### config.mk
export PLATFORM = asap7
export DESIGN_NAME = dbg_mem_scanner
export DESIGN_NICKNAME = d
export VERILOG_FILES = /design/src/rtl/cpu_types_pkg.sv /design/src/rtl/scan_timer.sv /design/src/rtl/dbg_mem_scanner.sv
export SDC_FILE = /design/constraint.sdc
export NUM_CORES = 1
export LEC_CHECK = 0
export BUFFER_PORTS_ARGS = -buffer_cell BUFx2_ASAP7_75t_R
export CAP_MARGIN = 5
export CORE_MARGIN = 1
export CORE_UTILIZATION = 46
export CORNER = BC
export CTS_BUF_LIST = BUFx16f_ASAP7_75t_R
export CTS_CLUSTER_DIAMETER = 8
export DETAILED_ROUTE_END_ITERATION = 10
export HOLD_SLACK_MARGIN = 5.0
export PLACE_DENSITY = 0.71
export SLEW_MARGIN = 20
export SYNTH_ARGS = -nofsm -noshare
export SYNTH_HDL_FRONTEND = slang
export SYNTH_SLANG_ARGS = --single-unit
### constraint.sdc
# times in ps, capacitances in fF
create_clock -name CLK -period 450 [get_ports CLK]
set_input_delay 45 -clock CLK [delete_from_list [all_inputs] [get_ports CLK]]
set_output_delay 45 -clock CLK [all_outputs]
set_load 10 [all_outputs]
### src/rtl/cpu_types_pkg.sv
// Shared CPU-side types for the debug memory scanner: bus word, scanner states
// and the word-alignment helper applied to every issued address.
package cpu_types_pkg;

    typedef logic [31:0] word_t;

    typedef enum logic [2:0] {
        IDLE,
        ISSUE,
        SETTLE,
        CAPTURE,
        DWELL
    } scan_state_t;

    localparam word_t WORD_ALIGN_MASK = 32'hFFFF_FFFC;

    function automatic word_t word_align(input word_t a);
        return a & WORD_ALIGN_MASK;
    endfunction

endpackage

### src/rtl/scan_timer.sv
// Loadable down-counter; done is high while the count sits at zero, and the
// count never wraps below zero.
module scan_timer #(
    parameter int W = 8
) (
    input  logic         CLK,
    input  logic         nRST,
    input  logic         load,
    input  logic         en,
    input  logic [W-1:0] load_val,
    output logic         done
);

    logic [W-1:0] count;

    always_ff @(posedge CLK or negedge nRST) begin
        if (!nRST) begin
            count <= '0;
        end else if (load) begin
            count <= load_val;
        end else if (en && !done) begin
            count <= count - W'(1);
        end
    end

    assign done = (count == '0);

endmodule

### src/rtl/dbg_mem_scanner.sv
// Debug memory port sequencer: while the CPU is halted, reads one word (manual)
// or walks an address window (auto) and holds the capture for the display.
//
//   state   | meaning
//   --------+-------------------------------------------------------------
//   IDLE    | port released; cursor tracks the manual/start address
//   ISSUE   | tb_addr presents the cursor, settle timer loaded
//   SETTLE  | waiting SETTLE cycles for tb_load to become valid
//   CAPTURE | latch tb_load into the display registers
//   DWELL   | auto mode: hold the capture DWELL unpaused cycles, then advance
module dbg_mem_scanner
    import cpu_types_pkg::*;
#(
    parameter int SETTLE = 2,
    parameter int DWELL  = 50000000,
    parameter int ADDR_W = 16
) (
    input  logic              CLK,
    input  logic              nRST,
    input  logic              halt,
    input  logic              mode,
    input  logic              pause,
    input  logic [ADDR_W-1:0] manual_addr,
    input  logic [ADDR_W-1:0] start_addr,
    input  logic [ADDR_W-1:0] end_addr,
    output logic              tb_ctrl,
    output logic              tb_ren,
    output word_t             tb_addr,
    input  word_t             tb_load,
    output word_t             disp_word,
    output logic [ADDR_W-1:0] disp_addr,
    output logic              disp_valid,
    output logic              busy
);

    localparam int SW = $clog2(SETTLE + 1);
    localparam int DW = $clog2(DWELL + 1);
    localparam logic [SW-1:0] SETTLE_LOAD = SW'(SETTLE - 1);
    localparam logic [DW-1:0] DWELL_LOAD  = DW'(DWELL - 1);

    scan_state_t       state, state_next;
    logic [ADDR_W-1:0] cursor, cursor_next;
    logic [ADDR_W-1:0] manual_al, start_al, end_al, advance_addr;
    logic [ADDR_W:0]   cursor_inc;
    logic              settle_load, settle_en, settle_done;
    logic              dwell_load, dwell_en, dwell_done;
    logic              capture;

    assign manual_al = ADDR_W'(word_align(word_t'(manual_addr)));
    assign start_al  = ADDR_W'(word_align(word_t'(start_addr)));
    assign end_al    = ADDR_W'(word_align(word_t'(end_addr)));

    // Wrapping when the cursor is already at/after the end also makes an
    // inverted window collapse to the single start word.
    assign cursor_inc   = {1'b0, cursor} + (ADDR_W + 1)'(4);
    assign advance_addr = (cursor >= end_al || cursor_inc[ADDR_W]) ? start_al
                                                                   : cursor_inc[ADDR_W-1:0];

    scan_timer #(.W(SW)) u_settle_timer (
        .CLK      (CLK),
        .nRST     (nRST),
        .load     (settle_load),
        .en       (settle_en),
        .load_val (SETTLE_LOAD),
        .done     (settle_done)
    );

    scan_timer #(.W(DW)) u_dwell_timer (
        .CLK      (CLK),
        .nRST     (nRST),
        .load     (dwell_load),
        .en       (dwell_en),
        .load_val (DWELL_LOAD),
        .done     (dwell_done)
    );

    always_ff @(posedge CLK or negedge nRST) begin
        if (!nRST) begin
            state <= cpu_types_pkg::IDLE;
        end else begin
            state <= state_next;
        end
    end

    always_comb begin
        state_next  = state;
        cursor_next = cursor;
        settle_load = 1'b0;
        settle_en   = 1'b0;
        dwell_load  = 1'b0;
        dwell_en    = 1'b0;
        capture     = 1'b0;
        case (state)
            cpu_types_pkg::IDLE: begin
                cursor_next = mode ? start_al : manual_al;
                state_next  = cpu_types_pkg::ISSUE;
            end
            cpu_types_pkg::ISSUE: begin
                settle_load = 1'b1;
                state_next  = cpu_types_pkg::SETTLE;
            end
            cpu_types_pkg::SETTLE: begin
                settle_en = 1'b1;
                if (settle_done) begin
                    state_next = cpu_types_pkg::CAPTURE;
                end
            end
            cpu_types_pkg::CAPTURE: begin
                capture = 1'b1;
                if (!mode) begin
                    cursor_next = manual_al;
                    state_next  = cpu_types_pkg::ISSUE;
                end else begin
                    dwell_load = 1'b1;
                    state_next = cpu_types_pkg::DWELL;
                end
            end
            cpu_types_pkg::DWELL: begin
                if (!mode) begin
                    cursor_next = manual_al;
                    state_next  = cpu_types_pkg::ISSUE;
                end else if (!pause) begin
                    dwell_en = 1'b1;
                    if (dwell_done) begin
                        cursor_next = advance_addr;
                        state_next  = cpu_types_pkg::ISSUE;
                    end
                end
            end
            default: state_next = cpu_types_pkg::IDLE;
        endcase
        // Losing halt releases the port from any state and discards a pending capture.
        if (!halt) begin
            state_next  = cpu_types_pkg::IDLE;
            settle_load = 1'b0;
            settle_en   = 1'b0;
            dwell_load  = 1'b0;
            dwell_en    = 1'b0;
            capture     = 1'b0;
        end
    end

    always_ff @(posedge CLK or negedge nRST) begin
        if (!nRST) begin
            cursor     <= '0;
            tb_addr    <= '0;
            disp_word  <= '0;
            disp_addr  <= '0;
            disp_valid <= 1'b0;
        end else begin
            cursor  <= cursor_next;
            tb_addr <= (state_next == cpu_types_pkg::IDLE) ? '0 : word_t'(cursor_next);
            if (capture) begin
                disp_word <= tb_load;
                disp_addr <= cursor;
            end
            if (!halt) begin
                disp_valid <= 1'b0;
            end else if (capture) begin
                disp_valid <= 1'b1;
            end
        end
    end

    assign busy    = (state != cpu_types_pkg::IDLE);
    assign tb_ctrl = busy;
    assign tb_ren  = busy;

endmodule

Word-level counts from Yosys, hierarchy flattened --
Cells that the tools add are included.
Word-level totals: flip-flop bits (word level) 112, latch bits 0, memory bits (writable) 0, memory bits (read-only) 0, bits of input ports 85, output and inout bits 84, word-level logic and storage cells 63, memories kept 0
Operators by class: add/sub/neg operators 3, $mul 0, div/mod/pow operators 0, magnitude comparators 1, equality and inequality tests 5, shifts and indexed selects 0, mux-type cells 34, bitwise logic cells 0, reduce and logical (&&, ||, !) cells 12
Operators by type and width (number):
- $mux 16 | 7
- $mux 26 | 2
- $pmux 16 s3 | 1
- $logic_not 26->1 | 1
- $sub 26x1->26 const B | 1
- $mux 3 | 6
- $add 16x3->17 const B | 1
- $ge 16x16->1 | 1
- $mux 1 | 15
- $pmux 3 s5 | 1
- $eq 3x2->1 const B | 2
- $logic_not 3->1 | 2
- $mux 2 | 2
- $reduce_bool 2->1 | 2
- $eq 3x1->1 const B | 1
- $eq 3x3->1 const B | 1
- $reduce_bool 3->1 | 1
- $logic_and 1x1->1 | 2
- $logic_not 1->1 | 2
- $logic_not 2->1 | 1
- $ne 2x1->1 const B | 1
- $sub 2x1->2 const B | 1
- $logic_or 1x1->1 | 1

Longest topological paths before layout --
Gate-level depths: netlist of the first run.
depth in word-level cells 8, depth in mapped cells 11, depth with buffers taken out 8

Modules after synthesis --
From an unflattened synthesis of the first run, not the netlist that was laid out.
Unflattened totals: cell total of the unflattened synthesis 757, area total of the unflattened synthesis 102.672 µm²
By module, submodules not included:
- dbg_mem_scanner | instances 1, cells an instance 547, area an instance 72.754 µm², seq. area each 31.843 µm²
- scan_timer (u_dwell_timer) | instances 1, cells an instance 199, area an instance 28.314 µm², seq. area each 9.856 µm²
- scan_timer (u_settle_timer) | instances 1, cells an instance 11, area an instance 1.604 µm², seq. area each 0.758 µm²

Worst setup path after synthesis of the first run --
OpenSTA, ideal clock, no wires.
kind register to register, start point register u_dwell_timer.count[19], end point register u_dwell_timer.count[10], library setup time 15.1 ps, data arrival time 254.8 ps, data required time 434.9 ps, path slack 180.2 ps, cell stages (with the launch flop) 9, buffers on the path 0, period minus slack after synthesis 269.8 ps, cell sequence DFFASRHQNx1 AND5x1 AND5x1 AOI211x1 AND5x1 AND2x2 AND3x1 OR3x1 NAND2x1
Between the ends: cells in the longest elaborated chain, start to end 4
RTL lines:
- start: declaration | RTL line scan_timer.sv:14 | logic [W-1:0] count;
- start signal: assignment | RTL line scan_timer.sv:20 | count <= load_val;
- start signal: assignment | RTL line scan_timer.sv:22 | count <= count - W'(1);
- $logic_not 26->1 | RTL line scan_timer.sv:26 | assign done = (count == '0);
- $logic_not 1->1 | RTL line scan_timer.sv:21 | end else if (en && !done) begin
- $logic_and 1x1->1 | RTL line scan_timer.sv:21
- $reduce_bool 2->1 (no source line)
No other way between the ends. A chain may end at the register's enable or synchronous reset.

Final worst setup path of the first run --
start point register cursor[10], end point register tb_addr[12]
Between the ends: cells in the longest elaborated chain, start to end 8, elaborated cells on any way between the ends 9, those cells by class 1 x add/sub; 1 x order compare; 6 x mux; 1 x reduce/logical
RTL lines:
- start: declaration | RTL line dbg_mem_scanner.sv:42 | logic [ADDR_W-1:0] cursor, cursor_next;
- start signal: assignment | RTL line dbg_mem_scanner.sv:151 | cursor <= cursor_next;
- $add 16x3->17 or $ge 16x16->1 (tied branches) | RTL line dbg_mem_scanner.sv:55, dbg_mem_scanner.sv:56
- $logic_or 1x1->1 | RTL line dbg_mem_scanner.sv:56 | assign advance_addr = (cursor >= end_al || cursor_inc[ADDR_W]) ? start_al
- $mux 16 (*) | RTL line dbg_mem_scanner.sv:56
- $mux 16 (*) | RTL line dbg_mem_scanner.sv:124 | if (dwell_done) begin
- $mux 16 (*) | RTL line dbg_mem_scanner.sv:122 | end else if (!pause) begin
- $mux 16 (*) | RTL line dbg_mem_scanner.sv:119 | if (!mode) begin
- $pmux 16 s3 (*) | RTL line dbg_mem_scanner.sv:93 | case (state)
- net cursor_next[12] | RTL line dbg_mem_scanner.sv:42
- $mux 16 (*) | RTL line dbg_mem_scanner.sv:152 | tb_addr <= (state_next == cpu_types_pkg::IDLE) ? '0 : word_t'(cursor_next);
- end signal: assignment | RTL line dbg_mem_scanner.sv:152
- end: declaration | RTL line dbg_mem_scanner.sv:28 | output word_t tb_addr,
Mark *: on every way through the listed nets, which the timed path passes. The rest lies on a longest branch.

==> results, run 1 <==
- The worst hold path belongs to the class in2reg.
- The detailed router placed 6491 vias in this run.
- The vertical die dimension is 16.06 um.
- The routability-driven placement congestion ratio is 0.5606.
- The H-tree depth reported by CTS is 3.
- Of the total synthesized cell area, the portion taken by full adders, half adders and majority gates is 0.2888%.
- The share of total power in sequential cells is 33.2%.
- Synthesis produced 646 cells.
- The largest area contributor in the netlist is DFFASRHQNx1_ASAP7_75t_R.
- Ranked by instance count, the synthesized netlist is headed by DFFASRHQNx1_ASAP7_75t_R, INVx1_ASAP7_75t_R, AND3x1_ASAP7_75t_R.
- The number of pins with negative max-slew slack in the final report is 0.
- The maximum number of pins on one net before global-route repair is 68.
- After clock tree synthesis, the repair step resized 0 gates.
- The fraction of synthesis flops using an asynchronous set or reset pin is 100.0%.
- By area the synthesized netlist is led by DFFASRHQNx1_ASAP7_75t_R, AND3x1_ASAP7_75t_R, AO21x1_ASAP7_75t_R.
- The post-CTS repair timing setup buffer count is 0.
- The repair_antennas step left the layout with diodes totalling 0.
- DFFASRHQNx1_ASAP7_75t_R is the most common cell in the netlist.
- Among all flip-flop cells after synthesis, the most frequent one is DFFASRHQNx1_ASAP7_75t_R.
- By area, the combinational part of the netlist is dominated by simple AND/OR/NAND/NOR gates.
- TritonCTS built the clock tree.
- For this run, the register share of the synthesized area comes to 46.72%.
- The signal on the critical path passes through XOR2x2, AND3x1, AND4x1, AO221x1, BUFx3, AO32x1, AO221x1, AO21x2, AND2x2.
- The worst path in the final design needs a cycle of 336.9 ps, including I/O delays and setup.
- The pre-antenna-repair detailed-routing pass consisted of 4 iterations.
- The synthesized netlist devotes 16.61% of its cell area to compound gates.
- Net switching is 44.89% of the power.
- The number of non-filler instances in the completed layout is 981.
- For this block, the initial DRC count from the detailed router was 185.
- Setup repair after global routing left no endpoint under its margin.
- The hold buffer count at CTS is 0.
- The M3 routed wirelength is 864 um.
- Along the worst path, the maximum fanout reaches 16.
- The count of input and output buffers is 146.
- After legalization and detailed placement, the total HPWL measured 1346 um.
- The share of cells above drive strength 1 is 32.65%.
- The total congestion overflow after global routing is 0.
- Once placement completed, the tool counted placed cells totaling 965.
- The first global-routing pass estimated 2916 um of wire.
- STA classifies the critical path endpoint as a flop.
- The flow ran to the end, and the final reports show no timing, DRC or antenna violations.
- After synthesis the netlist holds a flip-flop and latch count of 112.
- Dividing the final minimum period by the clock period gives 74.86%.
- The clock sink total is 112.
- After detailed routing, the average wire length per cell comes to 1.889 um.
- The number of rows created at floorplan is 51.
- The top cell type's share of synthesized area is 46.72%.
- Setup violations remaining at the end of the flow were counted as 0.
- Once the floorplan was initialized, standard cells occupied 47.19% of the core.
- The number of nets in the finished design is 959.
- After Yosys synthesis, and, or, nand and nor cells account for 21.31% of the synthesized area.
- The post-synthesis instance area is 90.88 sq um.
- The type of the setup path with the least slack is reg2reg.
- The worst vdd rail ir drop is 0.004109 V.
- The maximum clock skew at final layout is 4.629 ps.
- The total negative setup slack is 0 ps.
- The part of the total power dissipated in the clock network is 19.0%.
- The arrival time at the worst endpoint is 360 ps.
- For this run, the number of Yosys warnings is 1.
- In this run the power spent charging and discharging nets is 823.6 uW.
- The core region is 192.6 sq um.
- The logic gate share of total power is 47.7%.
- The worst pin sits at a relative slew slack of 45.24%.
- The number of buffers on the longest clock path is 2.
- The chip width is 16.06 um.
- After detailed routing, the number of remaining DRC violations is 0.
- The post-synthesis xor/xnor area fraction is 5.134%.
- In this run the remaining antenna-violating nets after routing total 0.
- The most prevalent standard cell on the critical path is AO221x1_ASAP7_75t_R.
- After detailed routing, the wire length on M2 is 691 um.
- The number of I/O pins is 169.
- The number of CTS-inserted buffers is 9.
- The number of global-route vias before repair is 5758.
- The synthesized area divided by synthesized cell count is 0.1407 sq um.
- The die covers 257.8 sq um.
- The internal power component is 1011 uW.
- The maximum single-stage delay on the critical path is 67 ps.
- The later-pin clock latency in the skew report is 40 ps.
- In the routed layout, each cell is associated on average with a via count of 6.617.
- The final layout contains routed wiring with a total length of 1853 um.
- Relative to the synthesized area, the layout overhead comes to 20.47%.
- The maximum clock frequency is 2969 MHz.
- After clock tree synthesis, the clock-pin slew on the worst setup and hold paths is 13 ps.
- At the worst endpoint, the required time is 473 ps.
- The cell with the largest stage delay on the worst path is DFFASRHQNx1_ASAP7_75t_R.
- Summed over all cells, the static leakage comes to 0.05282 uW.
- Detailed routing placed a total of 199 um of wire on M4.
- The transition at the pin with the smallest max-transition slack is 175.2 ps.
- The count of endpoints failing hold in the final timing report is 0.
- The power per cell area is 16760 mW/mm^2.
- The category of the worst setup path launch point is a flop.
- The all-layer global routing usage is 8.660%.
- The tightest hold margin is 24.82 ps.
- The cell depth of the worst flop-to-flop path is 9.
- Counting distinct cell types in the post-synthesis netlist gives 45.
- The cell count of the worst hold path is 3.
- The cell at the root of the clock tree is BUFx16f_ASAP7_75t_R.
- The number of max-cap violations is 0.
[worst paths after layout]
check	from	endpoint	slack, ps
min reg2reg	cursor[0]$_DFF_PN0_	cursor[0]$_DFF_PN0_	43
min in group asynchronous	nRST	disp_addr[10]$_DFFE_PN0P_	35
min	tb_load[9]	disp_word[9]$_DFFE_PN0P_	25
max	cursor[10]$_DFF_PN0_	tb_addr[12]$_DFF_PN0_	113
max reg2reg	cursor[10]$_DFF_PN0_	tb_addr[12]$_DFF_PN0_	113
max in group asynchronous	nRST	state[0]$_DFF_PN0_	314
[metrics by stage]
stage	utilization [%]	area, sq um	setup slack (ps)	power [uW]
after CTS	56.85	109.5	117.0	1842
after detailed placement	54.80	105.5	119.8	1494
after global routing	56.85	109.5	104.8	1885
after floorplan	-	96.39	180.2	1358
final	56.85	109.5	113.1	1835
after global placement	54.80	105.5	120.8	1490
[layer usage]
layer | GRT usage, % | vias to the layer above | share of wire (%)
M1 | - | 2435 | -
M2 | 20.97 | 3523 | 37
M3 | 16.00 | 429 | 47
M4 | 2.404 | 104 | 11
M5 | 3.437 | 0 | 5.3
M6 | 0 | 0 | 0
M7 | 0 | - | 0
[cell type report]
cell class / instances / area (sq um)
flip-flops and latches: 112 / 42.46
fillers: 1052 / 83.11
clock buffers: 9 / 2.887
tie cells: 128 / 5.599
clock inverters: 7 / 1.064
repair buffers: 151 / 11.14
multi-input cells: 381 / 39.38
well taps: 102 / 2.974
inverters: 91 / 3.980
[worst max-delay path, delay by kind of cell, from the launching register on]
kind	cells	cell delay [ps]
compound gates	4	121
xor+xnor	1	37
buf+inv	1	36
flops	1	67
simple gates	3	53
[cell families (layout without fill, tap and decap cells)]
kind of cell             Yosys count  in the layout
AO/OA/AOI/OAI                    138            138
XOR/XNOR                          29             29
adder cells (fa/ha/maj)            2              2
buffers and inverters            151            258
flip-flops                       112            112
other                              2            128
AND/OR/NAND/NOR                  212            212
[registers in the layout, summed over array words and instances (netlist names)]
| name | count |
|---|---|
| disp_word | 32 |
| u_dwell_timer.count | 26 |
| cursor | 16 |
| disp_addr | 16 |
| tb_addr | 16 |
| state | 3 |
| u_settle_timer.count | 2 |
| disp_valid | 1 |
[layout by cell type, fill, tap and decap left out, types with 14 or more instances in the layout]
cell	count
NOR2x1_ASAP7_75t_R	20
OR2x2_ASAP7_75t_R	14
AO21x1_ASAP7_75t_R	60
AND3x1_ASAP7_75t_R	72
XNOR2x2_ASAP7_75t_R	17
AND2x2_ASAP7_75t_R	26
NAND2x1_ASAP7_75t_R	46
DFFASRHQNx1_ASAP7_75t_R	112
TIELOx1_ASAP7_75t_R	16
INVx1_ASAP7_75t_R	92
OA21x2_ASAP7_75t_R	31
OR3x1_ASAP7_75t_R	15
TIEHIx1_ASAP7_75t_R	112
BUFx2_ASAP7_75t_R	146
[power groups by stage]
stage | clock network (uW) | logic (uW) | registers [uW]
floorplan | 0 | 783 | 574
global placement | 0 | 875 | 615
detailed placement | 0 | 878 | 616
CTS | 352 | 880 | 610
global route | 363 | 905 | 617
finish | 349 | 876 | 609
Power figures use the tool's default switching activity.
==> run 2: changes to the inputs <==
Settings changed: PLACE_DENSITY 0.71 to 0.74.
Clock period 450 ps to 290 ps, I/O delays scaled along.
==> run 2 against run 1 <==
Cell count rose by 1.4%. Combinational power is 61% higher. Wire length is 0.32% lower. Sequential cell count is the same. Final area increased by 1.1%. Clock skew fell by 0.70 ps. Worst setup slack worse by 98 ps. Sequential power grew 52%. The flow now finishes with violations (negative hold slack, max-slew violations). Critical path type unchanged.
==> results, run 2 (same netlist as run 1, synthesis figures left out) <==
- The cell depth of the worst flop-to-flop path is 9 (unchanged).
- The number of I/O pins is 169 (unchanged).
- The first-pass GRT wire length is 2903 um (was 2916 um).
- The critical path capture point is tb_addr[14]$_DFF_PN0_ (was tb_addr[12]$_DFF_PN0_).
- The headroom to the max-slew limit is -1.283% (was 45.24%).
- The number of flip-flops in the largest register is 32 (unchanged).
- Unrepaired setup endpoints after global routing: no (unchanged).
- The residual antenna-violating net count after detailed routing is 0 (unchanged).
- The routed length per placed instance came to 1.856 um (was 1.889 um).
- The type of the setup path with the least slack is reg2reg (unchanged).
- The total placed instance area was 106.8 sq um (was 105.5 sq um).
- The number of remaining DRC errors is 0 (unchanged).
- The share of cells above drive strength 1 is 33.59% (was 32.65%).
- The category of the worst setup path launch point was a flop (unchanged).
- The most frequent standard cell in the layout excluding fill and tap cells is BUFx2_ASAP7_75t_R (unchanged).
- The transition at the pin with the smallest max-transition slack is 324.1 ps (was 175.2 ps).
- The core region area is 192.6 sq um (unchanged).
- The maximum clock frequency is 3641 MHz (was 2969 MHz).
- The vias per cell was 6.554 (was 6.617).
- The sum of routed wire length over all layers is 1847 um (was 1853 um).
- The number of max-cap violations was 0 (unchanged).
- The final critical path time including I/O delays and setup is 274.7 ps (was 336.9 ps).
- The chip width is 16.06 um (unchanged).
- The post-CTS repair timing setup buffer count was 0 (unchanged).
- The maximum fanout along the worst path is 28 (was 16).
- The routability-driven placement congestion ratio is 0.5800 (was 0.5606).
- The number of pins with negative max-slew slack in the final report came to 14 (was 0).
- The die outline area is 257.8 sq um (unchanged).
- The area added between synthesis and finish is 21.80% (was 20.47%).
- The power per cell area was 25860 mW/mm^2 (was 16760 mW/mm^2).
- The total negative setup slack is 0 ps (unchanged).
- The static leakage is 0.05423 uW (was 0.05282 uW).
- The number of CTS-inserted buffers was 9 (unchanged).
- The final setup slack of the worst path is 15.31 ps (was 113.1 ps).
- The clock sink total is 112 (unchanged).
- The register ranked first by flip-flop count is disp_word (unchanged).
- The fraction of the cycle the final worst path needs is 94.72% (was 74.86%).
- The via count is 6521 (was 6491).
- The maximum number of pins on one net before global-route repair was 113 (was 68).
- The cell at the root of the clock tree is BUFx16f_ASAP7_75t_R (unchanged).
- The hold buffer count at CTS is 0 (unchanged).
- The final reports fail on negative hold slack, max-slew violations.
- The internal reg-to-reg setup slack is 15 ps (was 113 ps).
- The vertical die dimension is 16.06 um (unchanged).
- The detailed placement HPWL is 1382 um (was 1346 um).
- The clock tree from TritonCTS is done (unchanged).
- The endpoint of the most critical register-to-register path is tb_addr[14]$_DFF_PN0_ (was tb_addr[12]$_DFF_PN0_).
- The type of the most critical hold path was in2async (was in2reg).
- The endpoint kind of the worst setup timing path was a flop (unchanged).
- The number of global-route vias before repair came to 5858 (was 5758).
- The total of endpoints with negative setup slack in the final report is 0 (unchanged).
- CP cell instances: AO222x2, OA222x2, OAI21x1, AO221x1, BUFx6f, INVx1, OA21x2, OA211x2, AOI211x1 (was XOR2x2, AND3x1, AND4x1, AO221x1, BUFx3, AO32x1, AO221x1, AO21x2, AND2x2).
- Largest registers in the final layout: disp_word (32), u_dwell_timer.count (26) (unchanged).
- The worst setup slack after placement is 21.66 ps (was 119.8 ps).
- The startpoint of the most critical setup path is cursor[3]$_DFF_PN0_ (was cursor[10]$_DFF_PN0_).
- The violation count after the first detailed-routing iteration is 205 (was 185).
- The length of the first detailed-routing pass in iterations is 4 (unchanged).
- The clock slew at the register clock pins of the worst setup and hold paths is 12 ps (was 13 ps).
- The number of buffers on the longest clock path came to 2 (unchanged).
- The count of endpoints failing hold in the final timing report came to 1 (was 0).
- The worst vdd rail ir drop came to 0.005911 V (was 0.004109 V).
- The maximum clock skew at final layout is 3.928 ps (was 4.629 ps).
- The H-tree depth reported by CTS was 3 (unchanged).
- The post-cts repair resize count is 0 (unchanged).
- The total congestion overflow after global routing came to 0 (unchanged).
- The required time at the endpoint of the critical path is 313 ps (was 473 ps).
- The initial standard-cell utilization of the core is 47.19% (unchanged).
- The count of input and output buffers was 146 (unchanged).
- The number of rows created at floorplan is 51 (unchanged).
- The maximum single-stage delay on the critical path is 62 ps (was 67 ps).
- The number of nets in the finished design came to 973 (was 959).
- Commonest cells after routing, fill and taps aside: BUFx2_ASAP7_75t_R, DFFASRHQNx1_ASAP7_75t_R, TIEHIx1_ASAP7_75t_R (unchanged).
- Result of the run: finished, violations left (was finished clean).
- The cell with the largest stage delay on the worst path is DFFASRHQNx1_ASAP7_75t_R (unchanged).
- The tightest hold margin was -4.189 ps (was 24.82 ps).
- The critical register-to-register path startpoint was cursor[3]$_DFF_PN0_ (was cursor[10]$_DFF_PN0_).
- The all-layer global routing usage is 8.699% (was 8.660%).
- The diode insertion count for antenna repair is 0 (unchanged).
- The later-pin clock latency in the skew report is 39 ps (was 40 ps).
- The arrival time at the worst endpoint came to 298 ps (was 360 ps).
- The final standard cell area without fillers was 110.7 sq um (was 109.5 sq um).
## run 2: critical path, delay by kind of cell, from the launching register on
family                 cells  cell delay [ps]
AOI/OAI and AO/OA          7              154
buffers and inverters      2               39
DFF                        1               62
## run 2: worst min path at each step
stage                   startpoint                        end  cells after the start
2_1_floorplan                 nRST        cursor[0]$_DFF_PN0_                      0
3_3_place_gp   cursor[1]$_DFF_PN0_        cursor[1]$_DFF_PN0_                      1
3_5_place_dp   cursor[0]$_DFF_PN0_        cursor[0]$_DFF_PN0_                      1
4_1_cts                       halt         state[2]$_DFF_PN0_                      3
5_1_grt                       halt         state[2]$_DFF_PN0_                      3
6_report                      nRST  disp_word[28]$_DFFE_PN0P_                      2
## run 2: area by class of cell
cell class,count,area [sq um]
Fill cell,1065,81.90
Sequential cell,112,42.46
Multi-Input combinational cell,381,39.38
Timing Repair Buffer,165,12.42
Tie cell,128,5.599
Inverter,91,3.980
Tap cell,102,2.974
Clock buffer,9,2.887
Clock inverter,7,0.9914
## run 2: report_power, final
part / leakage, uW / internal, uW / switching [uW]
Clock: 0.00334 / 296 / 235
Sequential: 0.0129 / 805 / 118
Combinational: 0.0380 / 483 / 924
## run 2: routing by layer
metal / vias up / wire length, um / GRT usage [%]
M1: 2462 / - / -
M7: - / 0 / 0
M6: 0 / 0 / 0
M3: 424 / 895 / 16.83
M2: 3498 / 670 / 19.70
M4: 135 / 144 / 1.769
M5: 2 / 137 / 4.568
## run 2: per-stage QoR
stage	utilization [%]	total power (uW)	instances
after floorplan	-	2107	772
after global placement	55.46	2335	979
after detailed placement	55.46	2342	979
after CTS	57.48	2871	995
after global routing	57.48	2937	995
final	57.48	2862	995
==> run 3: changes to the inputs <==
Settings changed: PLACE_DENSITY 0.74 to 0.84.
==> run 3 against run 2 <==
The run now ends clean. Worst hold slack improved by 11 ps. Total power up 0.96%. Clock power rose by 4%. Critical path depth unchanged. Maximum frequency is 0.18% lower. Combinational power about the same. Wire length up 2.9%. Largest cell class unchanged.
==> results, run 3 (same netlist as run 1, synthesis figures left out) <==
- The vias per cell is 6.654 (was 6.554).
- The part of the total power dissipated in the clock network is 19.1% (was 18.6%).
- Commonest cells after routing, fill and taps aside: BUFx2_ASAP7_75t_R, DFFASRHQNx1_ASAP7_75t_R, TIEHIx1_ASAP7_75t_R (unchanged).
- The number of nets in the finished design came to 978 (was 973).
- The maximum single-stage delay on the critical path is 62 ps (about the same).
- The register ranked first by flip-flop count is disp_word (unchanged).
- The endpoint kind of the worst setup timing path is a flop (unchanged).
- The maximum clock frequency is 3634 MHz (was 3641 MHz).
- The area added between synthesis and finish is 22.75% (was 21.80%).
- The transition at the pin with the smallest max-transition slack was 126.2 ps (was 324.1 ps).
- The post-placement cell count is 983 (was 979).
- The clock sink total is 112 (unchanged).
- The power per cell area is 25900 mW/mm^2 (was 25860 mW/mm^2).
- The routed length per placed instance was 1.901 um (was 1.856 um).
- The register area is 42.46 sq um (unchanged).
- The number of global-route vias before repair is 6120 (was 5858).
- The diode insertion count for antenna repair is 0 (unchanged).
- The routability-driven placement congestion ratio was 0.5708 (was 0.5800).
- The number of CTS-inserted buffers is 9 (unchanged).
- The residual antenna-violating net count after detailed routing is 0 (unchanged).
- The initial standard-cell utilization of the core is 47.19% (unchanged).
- The sum of routed wire length over all layers is 1901 um (was 1847 um).
- The category of the worst setup path launch point is a flop (unchanged).
- The headroom to the max-slew limit is 60.56% (was -1.283%).
- The final standard cell area without fillers is 111.6 sq um (was 110.7 sq um).
- The all-layer global routing usage came to 9.045% (was 8.699%).
- The internal power component is 1591 uW (was 1585 uW).
- The later-pin clock latency in the skew report was 41 ps (was 39 ps).
- The net switching power is 1298 uW (was 1277 uW).
- The share of total power in sequential cells is 31.9% (was 32.3%).
- The detailed placement HPWL is 1451 um (was 1382 um).
- The number of buffers on the longest clock path is 2 (unchanged).
- The total of endpoints with negative setup slack in the final report was 0 (unchanged).
- The number of max-cap violations is 0 (unchanged).
- The length of the first detailed-routing pass in iterations is 4 (unchanged).
- The fill cell total of the finished layout is 995 (was 1065).
- The count of input and output buffers came to 146 (unchanged).
- The number of non-filler instances in the completed layout is 1000 (was 995).
- The total congestion overflow after global routing is 0 (unchanged).
- The clock tree from TritonCTS is done (unchanged).
- Largest registers in the final layout: disp_word (32), u_dwell_timer.count (26) (unchanged).
- The multi-input combinational cell area was 39.38 sq um (unchanged).
- The count of endpoints failing hold in the final timing report is 0 (was 1).
- The type of the most critical hold path is in2async (unchanged).
- The number of rows created at floorplan is 51 (unchanged).
- The core region area is 192.6 sq um (unchanged).
- The required time at the endpoint of the critical path is 315 ps (was 313 ps).
- The switching power as a share of total power was 44.94% (was 44.63%).
- The cell at the root of the clock tree was BUFx16f_ASAP7_75t_R (unchanged).
- The worst vdd rail ir drop came to 0.006108 V (was 0.005911 V).
- The die outline area is 257.8 sq um (unchanged).
- The total negative setup slack is 0 ps (unchanged).
- The share of cells above drive strength 1 came to 34.08% (was 33.59%).
- The total placed instance area came to 107.3 sq um (was 106.8 sq um).
- CP cell instances: AO222x2, OA222x2, OAI21x1, AO221x1, BUFx6f, INVx1, OA21x2, OA211x2, AOI211x1 (unchanged).
- The clock slew at the register clock pins of the worst setup and hold paths is 12 ps (about the same).
- The logic gate share of total power is 49.0% (was 49.2%).
- The number of remaining DRC errors is 0 (unchanged).
- The tightest hold margin was 6.925 ps (was -4.189 ps).
- The type of the setup path with the least slack was reg2reg (unchanged).
- The post-CTS repair timing setup buffer count is 0 (unchanged).
- Result of the run: finished clean (was finished, violations left).
- The fraction of the cycle the final worst path needs is 94.89% (was 94.72%).
- The overall power consumption is 2890 uW (was 2862 uW).
- The violation count after the first detailed-routing iteration is 218 (was 205).
- The cell with the largest stage delay on the worst path is DFFASRHQNx1_ASAP7_75t_R (unchanged).
- The final critical path time including I/O delays and setup is 275.2 ps (was 274.7 ps).
- The maximum number of pins on one net before global-route repair is 44 (was 113).
- The H-tree depth reported by CTS is 3 (unchanged).
- The arrival time at the worst endpoint is 300 ps (was 298 ps).
- The chip width is 16.06 um (unchanged).
- The maximum clock skew at final layout is 4.901 ps (was 3.928 ps).
- The most frequent standard cell in the layout excluding fill and tap cells is BUFx2_ASAP7_75t_R (unchanged).
- The first-pass GRT wire length is 3028 um (was 2903 um).
- The static leakage is 0.05504 uW (was 0.05423 uW).
- The via count is 6654 (was 6521).
- The number of flip-flops in the largest register is 32 (unchanged).
- The number of pins with negative max-slew slack in the final report came to 0 (was 14).
- The number of I/O pins is 169 (unchanged).
- The vertical die dimension came to 16.06 um (unchanged).
- Unrepaired setup endpoints after global routing: no (unchanged).
- The maximum fanout along the worst path is 28 (unchanged).
[run 3: worst paths after layout]
| path | from | slack, ps | to | depth (start not counted) |
|---|---|---|---|---|
| setup reg to reg | cursor[3]$_DFF_PN0_ | 15 | tb_addr[14]$_DFF_PN0_ | 9 |
| setup / recovery | cursor[3]$_DFF_PN0_ | 15 | tb_addr[14]$_DFF_PN0_ | 9 |
| hold reg to reg | u_settle_timer.count[1]$_DFFE_PN0P_ | 44 | u_settle_timer.count[1]$_DFFE_PN0P_ | 1 |
| max in group asynchronous | nRST | 206 | u_dwell_timer.count[10]$_DFFE_PN0P_ | 2 |
| hold / removal | nRST | 7 | disp_addr[2]$_DFFE_PN0P_ | 1 |
| min in group CLK | tb_load[9] | 8 | disp_word[9]$_DFFE_PN0P_ | 3 |
[run 3: repair_timing]
action,CTS,global route
endpoints found under the hold margin,1,0
hold buffers,1,0
setup endpoints to repair,0,0
gates resized for setup,0,0
[run 3: metal layers]
metal / up-vias / wire length (um) / track usage [%]
M7: - / 0 / 0
M6: 0 / 0 / 0
M5: 0 / 120 / 4.018
M4: 122 / 222 / 2.631
M3: 506 / 898 / 17.39
M2: 3553 / 659 / 20.56
M1: 2473 / - / -
[run 3: area by class of cell]
cell class | instances | area share [%]
flip-flops and latches | 112 | 38.06
multi-input cells | 381 | 35.30
repair buffers | 170 | 11.62
clock buffers | 9 | 2.588
inverters | 91 | 3.568
well taps | 102 | 2.666
clock inverters | 7 | 1.176
tie cells | 128 | 5.019
[run 3: power groups by stage]
stage,sequential [uW],combinational [uW],clock (uW)
CTS,922,1420,555
global placement,929,1410,0
global route,933,1460,572
floorplan,891,1220,0
finish,922,1420,552
detailed placement,933,1410,0
[run 3: critical path: cells and delay by family, from the launching register on]
kind	cells	cell delay [ps]
compound gates	7	154
buf+inv	2	38
flops	1	62
[run 3: through the flow]
stage / worst slack, ps / util, %
global route: 11.79 / 57.92
detailed placement: 19.34 / 55.70
finish: 14.83 / 57.92
floorplan: 20.16 / -
global placement: 20.48 / 55.70
CTS: 17.24 / 57.92
